<file path="config.mk">
export PLATFORM = asap7
export DESIGN_NAME = aes_round_sched
export DESIGN_NICKNAME = d
export VERILOG_FILES = /design/src/rtl/aes_pkg.sv /design/src/rtl/aes_shift_rows.sv /design/src/rtl/aes_round_sched.sv
export SDC_FILE = /design/constraint.sdc
export NUM_CORES = 1
export LEC_CHECK = 0
export ABC_AREA = 1
export BUFFER_PORTS_ARGS = -buffer_cell BUFx2_ASAP7_75t_R
export CAP_MARGIN = 0
export CELL_PAD_IN_SITES_DETAIL_PLACEMENT = 1
export CELL_PAD_IN_SITES_GLOBAL_PLACEMENT = 2
export CORE_AREA = 1 1 34.6 28.1
export CORNER = BC
export CTS_CLUSTER_DIAMETER = 8
export DETAILED_ROUTE_END_ITERATION = 8
export DIE_AREA = 0 0 35.6 29.1
export PLACE_DENSITY = 0.86
export RECOVER_POWER = 25
export SLEW_MARGIN = 30
export SYNTH_ARGS = -nofsm -noshare
export SYNTH_HDL_FRONTEND = slang
export SYNTH_HIERARCHICAL = 1
export SYNTH_MINIMUM_KEEP_SIZE = 0
export SYNTH_SLANG_ARGS = --single-unit
</file>
<file path="constraint.sdc">
# times in ps, capacitances in fF
create_clock -name clk -period 290 [get_ports clk]
set_input_delay 29 -clock clk [delete_from_list [all_inputs] [get_ports clk]]
set_output_delay 29 -clock clk [all_outputs]
set_load 0.5 [all_outputs]
</file>
<file path="src/rtl/aes_pkg.sv">
// Shared AES definitions: scheduler FSM encoding, round-count constants,
// byte addressing of the column-major 128-bit state and the ShiftRows permutation.
package aes_pkg;

   localparam int NR_AES128 = 10;
   localparam int NR_AES192 = 12;
   localparam int NR_AES256 = 14;

   typedef enum logic [2:0] {
      S_IDLE,
      S_ARK0,
      S_ISSUE,
      S_WAIT,
      S_DONE
   } sched_state_e;

   // MSB position of the byte at (column, row); byte 0 sits at [127:120].
   function automatic int byte_hi(input int col, input int row);
      return 127 - 8 * (4 * col + row);
   endfunction

   // inv=0: out(r,c) = in(r,(c+r)%4); inv=1 undoes it for the decrypt path.
   function automatic logic [127:0] shift_rows(input logic [127:0] s, input logic inv);
      logic [127:0] r;
      r = '0;
      for (int c = 0; c < 4; c++) begin
         for (int rw = 0; rw < 4; rw++) begin
            if (inv)
               r[byte_hi((c + rw) % 4, rw) -: 8] = s[byte_hi(c, rw) -: 8];
            else
               r[byte_hi(c, rw) -: 8] = s[byte_hi((c + rw) % 4, rw) -: 8];
         end
      end
      return r;
   endfunction

endpackage

</file>
<file path="src/rtl/aes_shift_rows.sv">
// Combinational AES ShiftRows permutation; INV=1 selects InvShiftRows.
module aes_shift_rows
   import aes_pkg::*;
#(
   parameter bit INV = 1'b0
) (
   input  logic [127:0] din,
   output logic [127:0] dout
);

   assign dout = shift_rows(din, INV);

endmodule

</file>
<file path="src/rtl/aes_round_sched.sv">
// Iterative AES encryption round sequencer: ShiftRows before each datapath issue,
// AddRoundKey on each return. Define AES_SCHED_WDOG_EN to add the WAIT watchdog.
module aes_round_sched
   import aes_pkg::*;
#(
   parameter int DATA_WIDTH  = 128,
   parameter int NR          = NR_AES128,
   parameter int WDOG_CYCLES = 15
) (
   input  logic                  clk,
   input  logic                  rst,
   input  logic                  in_valid,
   output logic                  in_ready,
   input  logic [DATA_WIDTH-1:0] in_data,
   output logic [3:0]            rk_addr,
   input  logic [DATA_WIDTH-1:0] rk_data,
   output logic                  dp_valid,
   output logic                  dp_last,
   output logic [DATA_WIDTH-1:0] dp_state,
   input  logic                  dp_done,
   input  logic [DATA_WIDTH-1:0] dp_result,
   output logic                  out_valid,
   input  logic                  out_ready,
   output logic [DATA_WIDTH-1:0] out_data,
   output logic                  sched_err
);

   localparam logic [3:0] NR_L = 4'(NR);

   sched_state_e          fsm_q, fsm_d;
   logic [3:0]            round_q, round_d;
   logic [3:0]            rk_addr_q, rk_addr_d;
   logic [DATA_WIDTH-1:0] st_q, st_d;
   logic [DATA_WIDTH-1:0] sr_state;

`ifdef AES_SCHED_WDOG_EN
   localparam int             WW       = $clog2(WDOG_CYCLES + 1);
   localparam logic [WW-1:0] WDOG_LIM = WW'(WDOG_CYCLES - 1);
   logic [WW-1:0] wdog_q, wdog_d;
   logic          err_q, err_d;
`endif

   aes_shift_rows #(.INV(1'b0)) u_sr (
      .din  (st_q),
      .dout (sr_state)
   );

   always_comb begin
      fsm_d     = fsm_q;
      round_d   = round_q;
      rk_addr_d = rk_addr_q;
      st_d      = st_q;
`ifdef AES_SCHED_WDOG_EN
      wdog_d    = wdog_q;
      err_d     = 1'b0;
`endif
      case (fsm_q)
         S_IDLE: begin
            // rk_addr is already 0 here so key 0 arrives during ARK0
            if (in_valid) begin
               st_d      = in_data;
               rk_addr_d = 4'd0;
               round_d   = 4'd0;
               fsm_d     = S_ARK0;
            end
         end
         S_ARK0: begin
            st_d      = st_q ^ rk_data;
            round_d   = 4'd1;
            rk_addr_d = 4'd1;
            fsm_d     = S_ISSUE;
         end
         S_ISSUE: begin
            fsm_d = S_WAIT;
`ifdef AES_SCHED_WDOG_EN
            wdog_d = '0;
`endif
         end
         S_WAIT: begin
            if (dp_done) begin
               st_d = dp_result ^ rk_data;
               if (round_q == NR_L) begin
                  fsm_d = S_DONE;
               end else begin
                  round_d   = round_q + 4'd1;
                  rk_addr_d = round_q + 4'd1;
                  fsm_d     = S_ISSUE;
               end
            end
`ifdef AES_SCHED_WDOG_EN
            else if (wdog_q == WDOG_LIM) begin
               // limit reached with no result: drop the block entirely
               err_d     = 1'b1;
               st_d      = '0;
               round_d   = 4'd0;
               rk_addr_d = 4'd0;
               fsm_d     = S_IDLE;
            end else begin
               wdog_d = wdog_q + 1'b1;
            end
`endif
         end
         S_DONE: begin
            if (out_ready) begin
               round_d   = 4'd0;
               rk_addr_d = 4'd0;
               fsm_d     = S_IDLE;
            end
         end
         default: fsm_d = S_IDLE;
      endcase
   end

   always_ff @(posedge clk or posedge rst) begin
      if (rst) begin
         fsm_q     <= S_IDLE;
         round_q   <= 4'd0;
         rk_addr_q <= 4'd0;
         st_q      <= '0;
      end else begin
         fsm_q     <= fsm_d;
         round_q   <= round_d;
         rk_addr_q <= rk_addr_d;
         st_q      <= st_d;
      end
   end

`ifdef AES_SCHED_WDOG_EN
   always_ff @(posedge clk or posedge rst) begin
      if (rst) begin
         wdog_q <= '0;
         err_q  <= 1'b0;
      end else begin
         wdog_q <= wdog_d;
         err_q  <= err_d;
      end
   end

   assign sched_err = err_q;
`else
   assign sched_err = (WDOG_CYCLES < 0);
`endif

   assign in_ready  = (fsm_q == S_IDLE);
   assign rk_addr   = rk_addr_q;
   assign dp_valid  = (fsm_q == S_ISSUE);
   assign dp_last   = dp_valid && (round_q == NR_L);
   assign dp_state  = sr_state;
   assign out_valid = (fsm_q == S_DONE);
   assign out_data  = st_q;

endmodule

</file>
Word-level counts from Yosys, hierarchy flattened
Cells that the tools add are included.

storage, ports and cells
  memory bits (writable) = 0
  flip-flop bits (word level) = 135
  ROM bits = 0
  word-level logic and storage cells = 35
  bits in latches = 0
  memories kept = 0
  input port bits = 389

cells by class
  div/mod/pow operators = 0
  magnitude comparators = 0
  muxes and demuxes = 13
  multipliers = 0
  $add $sub $neg = 1
  shift operators = 0
  bitwise operators = 2
  reduce and logical (&&, ||, !) cells = 7
  equality and inequality tests = 9

operator list
  cell                 count
  $pmux 128 s3         1
  $mux 128             2
  $xor 128x128->128    2
  $mux 4               4
  $pmux 4 s4           1
  $pmux 3 s5           1
  $mux 3               4
  $eq 3x2->1 const B   2
  $ne 2x2->1 const B   3
  $reduce_and 3->1     2
  $reduce_and 5->1     1
  $add 4x1->4 const B  1
  $eq 4x4->1 const B   1
  $reduce_bool 4->1    1
  $eq 3x1->1 const B   1
  $eq 3x3->1 const B   1
  $logic_not 3->1      1
  $reduce_bool 3->1    1
  $ne 2x1->1 const B   1
  $logic_and 1x1->1    1

Logic depth before layout (Yosys ltp)
Gate-level depths: netlist of run 1.

  depth after elaboration = 4
  depth in mapped cells = 10

Cells and area by module
The synthesis of run 1 kept the hierarchy.

by module, submodules not included
  module           seq. area each (um2)  cells each  area an instance (um2)  times used
  aes_round_sched  51.176                2164        241.634                 1
  aes_shift_rows   0.000                 128         9.331                   1

Worst setup path before layout of run 1
OpenSTA, ideal clock, no wires.

  kind = reg-to-reg
  from = register fsm_q[1]
  to = register st_q[101] (netlist: out_data[101])
  clock period less this slack = 227.6 ps
  slack = 62.4 ps
  arrival time = 212.4 ps
  cell stages (with the launch flop) = 9
  cells stage by stage = DFFASRHQNx1 -> NOR2x2 -> NAND2x2 -> NOR2x1 -> NOR2x1 -> BUFx3 -> BUFx2 -> NAND3x1 -> OAI21x1

on the way
  cells in the longest elaborated chain, start to end = 3
  elaborated cells between the ends (all ways) = 8
  those cells by class = eq/ne: 4; mux: 1; reduce/logical: 3

ends and longest elaborated chain
  item                                                                     RTL line                source
  start: declaration                                                       aes_round_sched.sv:30   sched_state_e fsm_q, fsm_d;
  start signal: assignment                                                 aes_round_sched.sv:121  fsm_q <= fsm_d;
  $eq 3x2->1, or another cell as far along                                 aes_round_sched.sv:57   case (fsm_q)
  $ne 2x2->1 (no source line) / $reduce_bool 3->1 (equally long branches)  --
  $reduce_and 3->1 (no source line)                                        --
  end signal: assignment                                                   aes_round_sched.sv:124  st_q <= st_d;
  end: declaration                                                         aes_round_sched.sv:33   logic [DATA_WIDTH-1:0] st_q, st_d;

Parallel ways exist; a longest one is shown, timed or not.
A chain may end at the register's enable or synchronous reset.

Worst setup path in the final report of run 1
  from = register fsm_q[1]
  to = register st_q[41] (netlist: out_data[41])

The elaborated chain is that of the path after synthesis.

==> results.txt, run 1 <==
- Num CTS Buffers: 17
- Clk Latency, worst-skew pair: 64 ps
* Maximum fanout encountered on the critical timing path: 44
* M3 Wirelength: 4.29 mm
- Unique cell type count in the Yosys netlist: 20
- The core region is 905 um^2.
* First-pass GRT wire length: 13.6 mm
- Area growth from synthesis to final layout: 41.1%
- The floorplan has 100 rows.
- After the last flow step, the layout net total stands at 3,923.
- Seq/Total Area, Yosys: 20.4%
- Full die area: 1040 um^2
* Worst hold path type: in2reg
* Routed vias: 25.2k
- Synthesized-area fraction occupied by xor and xnor cells: 0.0639%
- Antenna viol nets, final: 0
- Setup violations remaining at the end of the flow were counted as 4.
* Failing checks: negative setup slack
- The analysis attributes to cell leakage a power of 182 nW.
- Counting instances, the worst hold path has a depth of 6.
* Minimum hold slack: 5.22 ps
* Max incr delay on CP: 53 ps
* Most frequent cells in the layout: 1,301 x BUFx2_ASAP7_75t_R, 396 x INVx1_ASAP7_75t_R, 388 x OAI21x1_ASAP7_75t_R
- Initial Util: 27.7%
* Outcome: complete, but fails checks
* Iter 0 DRT Violations: 269
- Simple logic cell fraction of the synthesized area: 23.0%
- At the worst endpoint, the arrival time is 338 ps.
* Maximum number of pins on one net before global-route repair: 54
- The startpoint identified for the worst register-to-register timing path is fsm_q[1].
* Type of element capturing the critical path: register
* Critical register-to-register path endpoint: out_data[41]
* R2r worst-path depth: 10
- Most common cell after layout, fill and taps aside: BUFx2_ASAP7_75t_R
* Fraction of final layout cells sized beyond drive strength 1: 40.5%
* Detail-routed via count per cell: 6.64
- Post-Syn Area per Cell: 0.109 um^2
- Bufs on Longest Clock Path: 2
- In the global route stage, overall resource usage came out at 10.4%.
- 654 I/O pins were placed.
- At the worst endpoint, the required time is 337 ps.
- Detail Route M4 WL: 984 um
- The pre-antenna-repair detailed-routing pass consisted of 3 iterations.
* Horizontal die dimension: 35.6 um
- CP max-delay cell: DFFASRHQNx1_ASAP7_75t_R
- CTS sink count: 135
- Htree depth: 4
* Worst hold path startpoint: dp_result[52]
- The synthesized netlist devotes 0% of its cell area to adder and majority cells.
* Post-Route Skew: 6.07 ps
* Synthesized netlist cell count: 2,292
- The number of pins exceeding their max-slew limit in the final report was 0.
* CTS Root Cell: BUFx8_ASAP7_75t_R
- After routing the design area is 354 um^2.
- Port bufs: 652
- Worst-case register-to-register setup slack: -2 ps
- After clock tree synthesis, the clock-pin slew on the worst setup and hold paths is 14 ps.
- Start-to-end type of the worst setup path: reg2reg
- DRC violation count after routing: 0
- Post-synthesis sequential element count: 135
- Power density relative to cell area: 29,300 nW/um^2
* Standard cell area after detailed placement: 299 um^2
- Of the available clock period, the critical path in the final layout requires 101%.
- Gpl congestion: 0.563
- At the pin with the least slew margin, the transition time is 259 ps.
* Final Hold Fails: 0
* Netlist area before placement: 251 um^2
- Final core utilization: 39.1%
* Fraction of the mapped netlist area in compound gates: 40.8%
* TritonCTS clock tree: built
* RSZ-0062 raised after global routing: true
- In this run the vertical extent of the chip is 29.1 um.
- Relative max-transition margin: 19.0%
* Max-cap viol count: 0
* Main combinational cell family by area after synthesis: compound AO/OA/AOI/OAI gates
* Largest vdd supply drop: 8.10 mV
- Total detailed-routing wirelength: 8.99 mm
- Number of global-route vias before repair: 24.8k
- Terminating pin of the worst hold path: out_data[52]
- The repair_antennas step left the layout with diodes totalling 0.
- Final routed wire length divided by cell count: 2.37 um
- The signal on the critical path passes through NOR2x2 > NAND2x2 > BUFx10 > BUFx10 > NOR2x1 > OAI21x1 > BUFx2 > AOI21x1 > BUFx2 > OAI21x1.
- Setup slack after layout: -1.80 ps
- Placed wire-length estimate: 6.58 mm
- Overflow left after global routing: 0
- Crit path time final: 292 ps
* Nature of the critical path startpoint: register
- During synthesis, Yosys emitted a total of 33 warnings.
- Final total negative setup slack: -3.08 ps
- After detailed routing, the wire length on M2 is 3.21 mm.
- For this run, the top clock speed supported by timing is 3430 MHz.
==> synthesized netlist by cell type, drive strengths merged <==
master | count | share of area, %
TIEHI | 1 | 0.017
TIELO | 1 | 0.017
NOR3 | 3 | 0.19
XNOR2 | 1 | 0.064
OAI21 | 388 | 18
NAND3 | 134 | 8.6
NAND2 | 137 | 4.8
OA21 | 3 | 0.12
DFFASRHQN | 135 | 20
AND2 | 4 | 0.14
AO21 | 132 | 4.6
OAI22 | 1 | 0.058
NOR2 | 266 | 9.3
BUF | 301 | 8.8
INV | 397 | 6.9
AND3 | 1 | 0.035
AOI21 | 387 | 18
==> flip-flops by register name, indices dropped and copies added (netlist names) <==
register / count
fsm_q: 3
out_data: 128
rk_addr: 4
==> worst max-delay path by stage <==
stage	from	endpoint	slack [ps]
5_1_grt	fsm_q[1]	out_data[4]	-2
2_1_floorplan	rst	fsm_q[0]	9
4_1_cts	fsm_q[1]	out_data[22]	2
6_report	fsm_q[1]	out_data[41]	-2
3_3_place_gp	fsm_q[0]	out_data[105]	37
3_5_place_dp	fsm_q[1]	out_data[35]	34
==> metal layers <==
layer	GRT usage (%)	part of all wire, %
M7	0	0
M6	0.0829	0.089
M5	3.56	5.5
M4	4.23	11
M3	20.8	48
M2	22.0	36
==> worst max-delay path, delay by kind of cell, from the launching register on <==
kind / cells / cell delay (ps)
simple gates: 3 / 51
buf+inv: 4 / 84
flops: 1 / 53
compound gates: 3 / 27
==> per-stage QoR <==
| step | total power [mW] | instances | setup WS (ps) |
|---|---|---|---|
| 3_3_place_gp | 8.18 | 3118 | 37.3 |
| 5_1_grt | 10.8 | 3798 | -1.77 |
| 3_5_place_dp | 8.22 | 3118 | 34.2 |
| 4_1_cts | 10.3 | 3781 | 2.02 |
| 6_report | 10.4 | 3798 | -1.80 |
| 2_1_floorplan | 6.92 | 2426 | 9.30 |
==> cell families after synthesis <==
| logic type | count (synthesis) |
|---|---|
| AOI/OAI and AO/OA | 911 |
| buffers and inverters | 698 |
| and+or+nand+nor | 545 |
| DFF | 135 |
| other | 2 |
| xor gates and xnor gates | 1 |
==> area by class of cell <==
class / count / area [um^2]
Clock buffer: 21 / 6.12
Clock inverter: 11 / 1.24
Fill cell: 6244 / 551
Inverter: 397 / 17.4
Multi-Input combinational cell: 1457 / 161
Sequential cell: 135 / 51.2
Tap cell: 251 / 7.32
Tie cell: 136 / 5.95
Timing Repair Buffer: 1390 / 104
==> power by group <==
group	leakage (nW)	internal (mW)	switching, mW
registers	15.8	1.27	0.289
clock network	6.93	0.632	0.404
logic	159	3.34	4.44
total	182	5.24	5.13
==> what timing repair did <==
item | CTS | global route
gates resized for setup | 0 | 7
hold buffers | 631 | 12
setup buffers | 0 | 5
endpoints found under the setup margin | 0 | 90
hold endpoints to repair | 157 | 12
Note: power is estimated with default switching activity, not from simulation.
==> inputs of run 2 (changes only) <==
- GPL_TIMING_DRIVEN: default -> 0
==> run 2 against run 1 <==
The run now ends clean. Hold slack lost 1.1 ps. Register-to-register slack gained 9.5 ps. Combinational power is essentially flat. Maximum frequency grew 3.4%. Sequential power is essentially flat. Total power is essentially flat. Clock skew grew 0.64 ps. Count of clock-buffer cells in the layout is the same. Utilization grew 1.5 points. Clock power is essentially flat. Die area is the same. Global-route usage grew 1.2 points. Largest cell class unchanged. Largest power group unchanged.
==> results.txt, run 2 (synthesis results as in run 1) <==
- The run finished with clean final reports.
- Count of filler cells inserted in the layout: 6,440 (+3.1%)
- Among the stages of the critical path, the cell type that occurs most often is BUFx2_ASAP7_75t_R.
- Buffers & Inverters on Critical Path: 7 (+3)
- The post-detailed-route via-to-cell ratio was 6.56 (-1.2%).
- Post-Route Skew: 6.72 ps (+0.641 ps)
* Count of inserted antenna diode cells: 0 (unchanged)
* Area of the core: 905 um^2 (unchanged)
* Net count reported at finish: 4,151 (+5.8%)
* Placement Rows: 100 (unchanged)
- The worst setup margin came to 7.71 ps (+9.50 ps).
- The final cell utilization of the core is 40.6% (+1.5 points).
- Slew @ Worst Pin: 169 ps (-90.5 ps)
- The post-CTS setup repair buffer count came to 0 (unchanged).
- Reg clk slew, reported paths: 13 ps (about the same)
* Clk Latency, worst-skew pair: 64 ps (about the same)
- The number of H-tree branching levels came to 4 (unchanged).
- Final Hold Fails: 0 (unchanged)
- Leaving out fill and tap cells, the most frequent cells in the layout are 1,598 x BUFx2_ASAP7_75t_R, 397 x INVx1_ASAP7_75t_R, 388 x OAI21x1_ASAP7_75t_R.
* Worst-case register-to-register setup slack: 8 ps (+10 ps)
- Nature of the critical path startpoint: register
* Worst path cell trace: BUFx2 > BUFx2 > BUFx2 > BUFx3 > AOI21x1 > OAI21x1 > BUFx2 > AOI21x1 > BUFx2 > OAI21x1 > BUFx2
* Area growth from synthesis to final layout: 46.4%
- The global-route wire length before repair came to 14.8 mm (+9.1%).
* Worst hold path type: in2reg
* Comb power frac: 75.1% (about the same)
- The remaining global-route overflow is 0 (unchanged).
- CP required: 338 ps (about the same)
* Port bufs: 652 (unchanged)
- The library cell used most frequently in the layout, excluding fill and tap cells, is BUFx2_ASAP7_75t_R.
- The number of sinks driven by the clock tree was 135 (unchanged).
* Sequential standard cell area: 51.2 um^2 (unchanged)
- Total detailed-routing wirelength: 10.0 mm (+12%)
- The worst hold path cell count is 6 (unchanged).
- The largest individual stage delay along the critical path comes from the cell BUFx2_ASAP7_75t_R.
* M3 demand-to-capacity share in global routing: 23.1% (+2.3 points)
- The overall die area was 1040 um^2 (unchanged).
- Number of global-route vias before repair: 25.9k (+4.4%)
* Num CTS Buffers: 17 (unchanged)
* Clk network pwr share: 9.9% (about the same)
- Relative contribution of sequential cells to total power: 15.0% (about the same)
- Total iterations of the first detailed-routing run: 4 (+1)
- The detailed-placement wirelength estimate is 7.41 mm (+13%).
- The highest clock rate came to 3540 MHz (+3.4%).
- Max-cap viol count: 0 (unchanged)
- The M2 usage in global routing came to 24.9% (+2.9 points).
* Chip Height: 29.1 um (unchanged)
- The critical path in this run is classified as reg2reg.
* M4 global-route usage: 4.81% (+0.57 points)
* Power density relative to cell area: 28,200 nW/um^2 (-3.7%)
* Max incr delay on CP: 41 ps (-12 ps)
* RSZ-0062 raised after global routing: false
- Type of element capturing the critical path: register
- Minimum hold slack: 4.07 ps (-1.15 ps)
- The count of routing violations after the opening detailed-route iteration was 298 (+11%).
* Bufs on Longest Clock Path: 2 (unchanged)
- The chip width came to 35.6 um (unchanged).
* Fraction of final layout cells sized beyond drive strength 1: 44.0% (+3.5 points)
- The headroom to the max-slew limit came to 47.2% (+28 points).
- The number of top-level pins came to 654 (unchanged).
* Flip-flop count of the largest register after layout: 128 (unchanged)
* TritonCTS clock tree: built
- Grouping stages by cell kind, the critical path spends the most delay in buffers and inverters.
* Final setup violation count: 0 (-4)
- Post-Place Worst Slack: 2.05 ps (-32.2 ps)
* Routed vias: 26.4k (+4.7%)
- The standby leakage power came to 189 nW (+3.7%).
- Multi-input gate area: 160 um^2 (-0.15%)
- Final cycle utilization of the critical path: 97.3% (-3.3 points)
* Initial Util: 27.7% (unchanged)
- The combined global-route utilization of all metal layers is 11.5% (+1.2 points).
* Crit path time final: 282 ps (-9.50 ps)
- The depth of the most critical reg-to-reg path came to 11 (+1).
- Final routed wire length divided by cell count: 2.50 um (+5.5%)
* Antenna viol nets, final: 0 (unchanged)
* Int Pwr: 5.11 mW (-2.5%)
- Final Max Slew Viols: 0 (unchanged)
* Proportion of total power due to net switching: 50.7% (+1.2 points)
* Largest vdd supply drop: 6.23 mV (-23%)
* CTS Root Cell: BUFx8_ASAP7_75t_R
- The final weighted congestion in routability-driven placement was 0.587 (+4.2%).
- Layer with the highest usage after global routing: M2
- Power spent charging and discharging nets: 5.26 mW (+2.4%)
- The largest fanout on the critical path was 10 (-77%).
* CP Depth: 11 (+1)
* Final total negative setup slack: 0 ps (+3.08 ps)
- The data arrival time of the critical path came to 330 ps (-8 ps).
- The maximum number of pins on one net before global-route repair came to 37 (-31%).
* DRC violation count after routing: 0 (unchanged)
run 2: worst register-to-register path: stages (launching register included):
cell and delay (ps):
DFFASRHQNx1_ASAP7_75t_R 38, BUFx2_ASAP7_75t_R 22, BUFx2_ASAP7_75t_R 31, BUFx2_ASAP7_75t_R 45, BUFx3_ASAP7_75t_R 40, AOI21x1_ASAP7_75t_R 16
OAI21x1_ASAP7_75t_R 12, BUFx2_ASAP7_75t_R 15, AOI21x1_ASAP7_75t_R 7, BUFx2_ASAP7_75t_R 17, OAI21x1_ASAP7_75t_R 9, BUFx2_ASAP7_75t_R 15
run 2: per-layer routing:
layer  up-vias  wire (um)
M3        1651       4740
M2       14200       3700
M7           -          0
M4         472       1120
M1       10000          -
M6           2          3
M5           6        492
run 2: final timing paths:
kind,start,to
max in group asynchronous,rst,out_data[78]
setup / recovery,fsm_q[2],out_data[87]
hold reg to reg,rk_addr[1],rk_addr[1]
hold / removal,rk_data[102],out_data[102]
min in group asynchronous,rst,out_data[120]
setup reg to reg,fsm_q[2],out_data[87]
run 2: power groups by stage:
| stage | sequential, mW | combinational, mW | clock [mW] |
|---|---|---|---|
| 2_1_floorplan | 1.55 | 5.37 | 0 |
| 3_3_place_gp | 1.57 | 7.08 | 0 |
| 3_5_place_dp | 1.56 | 7.12 | 0 |
| 4_1_cts | 1.55 | 7.75 | 1.04 |
| 5_1_grt | 1.57 | 8.15 | 1.06 |
| 6_report | 1.55 | 7.79 | 1.03 |
run 2: timing repair:
action | 4_1_cts | 5_1_grt
endpoints found under the setup margin | 16 | 109
pin swaps | 0 | 0
hold buffers | 662 | 0
endpoints found under the hold margin | 159 | 0
gates resized for setup | 4 | 13
run 2: cell type report:
type                    instances  share of cell area, %
flip-flops and latches        135                   13.9
plain buffers                 300                   6.03
clock inverters                11                  0.282
repair buffers               1318                   26.1
multi-input cells            1457                   43.6
tie cells                     136                   1.62
well taps                     251                   1.99
clock buffers                  21                   1.65
inverters                     397                   4.72
run 2: per-stage QoR:
stage | std cells | power (mW) | cell area [um^2]
floorplan | 2426 | 6.92 | 257
global route | 4026 | 10.8 | 368
detailed placement | 3333 | 8.69 | 313
finish | 4026 | 10.4 | 368
CTS | 4026 | 10.3 | 368
global placement | 3329 | 8.65 | 312
==> inputs of run 3 (changes only) <==
- ABC_AREA: 1 -> default
- CORE_AREA: 1 1 34.6 28.1 -> 1 1 32.1 26.1
- DIE_AREA: 0 0 35.6 29.1 -> 0 0 33.1 27.1
- PLACE_DENSITY: 0.86 -> 0.85
- SYNTH_HIERARCHICAL: 1 -> default
- SYNTH_MINIMUM_KEEP_SIZE: 0 -> default
==> run 3 against run 2 <==
Utilization decreased by 3.2 points. Die area decreased by 13%. Total power increased by 1.1%. Global-route usage increased by 0.75 points. Via count decreased by 13%. Hold slack improved by 1.6 ps. Area after synthesis decreased by 21%. Combinational power increased by 1%. Maximum frequency increased by 3.4%. Flip-flop and latch count unchanged. First-iteration DRC count increased by 36%. Critical path type is now reg2out. Critical endpoint is now dp_last.
==> results.txt, run 3 <==
* Outcome: finished, final reports clean
* Clk Latency, worst-skew pair: 63 ps (-2 ps)
- Overflow left after global routing: 0 (unchanged)
- Relative to the synthesized area, the layout overhead comes to 44.9%.
* Worst hold path type: in2reg
- R2r worst-path depth: 11 (unchanged)
* Relative max-transition margin: 47.2% (-0.068 points)
* Standard cell area after detailed placement: 261 um^2 (-17%)
- The layout cell share with drive strength beyond 1 came to 58.1% (+14 points).
* Final total negative setup slack: 0 ps (unchanged)
* Placement Rows: 92 (-8.0%)
- The summed area of non-filler cells in the final layout is 289 um^2 (-21%).
* Type of element capturing the critical path: output pin
- Gpl congestion: 0.593 (+1.1%)
- The critical path is of the reg2out type.
* Count of placed standard cells in the final layout, fillers left out: 3,119 (-23%)
- The worst hold margin was 5.64 ps (+1.57 ps).
- The final routed wire length divided by cell count was 3.02 um (+21%).
- The minimum clock period is 273 ps (-9.25 ps).
- The final-report setup violation count is 0 (unchanged).
* Post-Place Worst Slack: 29.8 ps (+27.8 ps)
- Bufs on Longest Clock Path: 2 (unchanged)
* Post-Syn Area per Cell: 0.113 um^2 (+2.9%)
- The power density relative to cell area came to 36,300 nW/um^2 (+29%).
- CTS placed an instance of BUFx8_ASAP7_75t_R at the clock tree root.
- The global-route wire length before repair came to 13.6 mm (-8.5%).
* Cell types with the largest area share after synthesis: DFFASRHQNx1_ASAP7_75t_R 26%, AND2x2_ASAP7_75t_R 11%, BUFx2_ASAP7_75t_R 10%
- Global-route usage over all layers: 12.3% (+0.75 points)
- The area share of the leading cell type in the synthesized netlist was 25.7% (+5.3 points).
* Final core utilization: 37.4% (-3.2 points)
* Most frequent cell after synthesis: BUFx2_ASAP7_75t_R
* Synth Flop Type: DFFASRHQNx1_ASAP7_75t_R
- Chip Height: 27.1 um (-6.9%)
* CP required: 261 ps (-77 ps)
- Setup slack after layout: 17.0 ps (+9.25 ps)
* Htree depth: 4 (unchanged)
- The post-synthesis sequential area ratio came to 25.7% (+5.3 points).
- Net count reported at finish: 3,264 (-21%)
* Most common cell after layout, fill and taps aside: BUFx2_ASAP7_75t_R
- # IOs: 654 (unchanged)
- TritonCTS clock tree: built
- Maximum number of pins on one net before global-route repair: 35 (-5.4%)
- Final Hold Fails: 0 (unchanged)
- The total of buffers placed on input and output ports was 652 (unchanged).
- The total clock buffers created by CTS was 17 (unchanged).
* Maximum clock rate: 3660 MHz (+3.4%)
- Reg clk slew, reported paths: 12 ps (about the same)
* Horizontal die dimension: 33.1 um (-7.0%)
* Max-cap viol count: 0 (unchanged)
- The share of the cycle needed by the critical path after routing was 94.2% (-3.2 points).
- The clock skew after layout was 5.29 ps (-1.43 ps).
- Yosys Warn Count: 1 (-97%)
- The aggregate routed wire length was 9.41 mm (-6.3%).
- Most frequent cells in the layout: 1,225 x BUFx2_ASAP7_75t_R, 255 x AND2x2_ASAP7_75t_R, 139 x INVx1_ASAP7_75t_R
* Maximum fanout encountered on the critical timing path: 19 (+9)
- RSZ-0062 raised after global routing: false
- The worst hold path cell count is 4 (-2).
- Routed vias: 23.0k (-13%)
* Nature of the critical path startpoint: register
- Total power after layout: 10.5 mW (+1.1%)
- The overall die area was 897 um^2 (-13%).
* Flip-flop count of the largest register after layout: 128 (unchanged)
* Detail-routed via count per cell: 7.36 (+12%)
- The pin slew with the least headroom to its limit was 169 ps (+0.216 ps).
- The number of pins exceeding their max-slew limit in the final report came to 0 (unchanged).
- The share of flip-flops with an asynchronous set or reset after synthesis is 100% (unchanged).
- The count of placed standard cells including taps is 2,790 (-16%).
- DRC violation count after routing: 0 (unchanged)
- The count of mapped cells out of synthesis is 1,769 (-23%).
- Total iterations of the first detailed-routing run: 6 (+2)
- The cell area after synthesis came to 199 um^2 (-21%).
* Placed wire-length estimate: 7.18 mm (-3.1%)
- Largest vdd supply drop: 7.23 mV (+16%)
- Iter 0 DRT Violations: 406 (+36%)
- Number of global-route vias before repair: 22.6k (-12%)
* Unique cell type count in the Yosys netlist: 27 (+35%)
- The flip-flop and latch count after synthesis came to 135 (unchanged).
- The standby leakage power was 188 nW (-0.30%).
* Initial Util: 25.8% (-1.9 points)
- By count the netlist is led by 274 x BUFx2_ASAP7_75t_R, 255 x AND2x2_ASAP7_75t_R, 139 x INVx1_ASAP7_75t_R.
* Arr. time, crit path: 244 ps (-86 ps)
- Count of inserted antenna diode cells: 0 (unchanged)
- The number of sinks driven by the clock tree was 135 (unchanged).
- Area of the core: 771 um^2 (-15%)
* Library cell occupying the most area in the post-synthesis netlist: DFFASRHQNx1_ASAP7_75t_R
- Antenna viol nets, final: 0 (unchanged)
[run 3: changes by cell type in the layout (fill, tap and decap cells not counted), moves of 251 or more]
cell / delta
AOI21x1_ASAP7_75t_R: -387
BUFx2_ASAP7_75t_R: -373
NOR2x1_ASAP7_75t_R: -264
INVx1_ASAP7_75t_R: -258
OAI21x1_ASAP7_75t_R: -257
AND2x2_ASAP7_75t_R: +251
[run 3: metal layers]
layer  up-vias  track usage (%)  wire length, um
M7           -                0                0
M3        1812             24.2             4350
M5           6             4.33              541
M4         459             5.18             1100
M6           0                0                7
M2       12400             26.3             3410
M1        8280                -                -
[run 3: final timing paths]
| path | start | slack (ps) | end |
|---|---|---|---|
| max in group asynchronous | rst | 93 | out_data[77] |
| max reg2reg | fsm_q[0] | 22 | out_data[10] |
| min | in_data[13] | 6 | out_data[13] |
| min in group asynchronous | rst | 17 | out_data[35] |
| max | fsm_q[2] | 17 | dp_last |
| min reg2reg | rk_addr[2] | 44 | rk_addr[2] |
[run 3: critical path: stages (launching register included)]
cell and delay [ps]:
DFFASRHQNx1_ASAP7_75t_R 49, BUFx3_ASAP7_75t_R 26, BUFx6f_ASAP7_75t_R 23, AND3x2_ASAP7_75t_R 30, AND5x1_ASAP7_75t_R 32, BUFx2_ASAP7_75t_R 16
[run 3: area by class of cell]
cell class                 count  area (um^2)
tie                          136         5.95
fill                        5243          483
timing repair buffer         954         69.6
clock inverter                 8        0.700
clock buffer                  24         6.60
sequential                   135         51.2
multi-input combinational   1191          118
buffer                       300         23.9
tap                          231         6.74
inverter                     140         6.17
[run 3: logic make-up (layout without fill, tap and decap cells)]
logic type / Yosys count / after routing / synth area share [%]
AOI/OAI and AO/OA: 276 / 276 / 16.1
buffers and inverters: 441 / 1426 / 15.1
DFF: 135 / 135 / 25.7
other: 2 / 136 / 0.0439
and+or+nand+nor: 915 / 915 / 43.1
[run 3: where the power goes]
part	leakage [nW]	total (mW)	internal, mW	switching (mW)
sequential	16.6	1.56	1.30	0.265
combinational	165	7.87	3.92	3.95
clock	7.08	1.05	0.665	0.389
total	188	10.5	5.88	4.60
[run 3: repair_timing]
item / CTS / global route
pin swaps: 0 / 1
setup endpoints to repair: 2 / 18
setup buffers: 0 / 1
gates resized for setup: 3 / 2
endpoints found under the hold margin: 155 / 0
hold buffers: 297 / 0
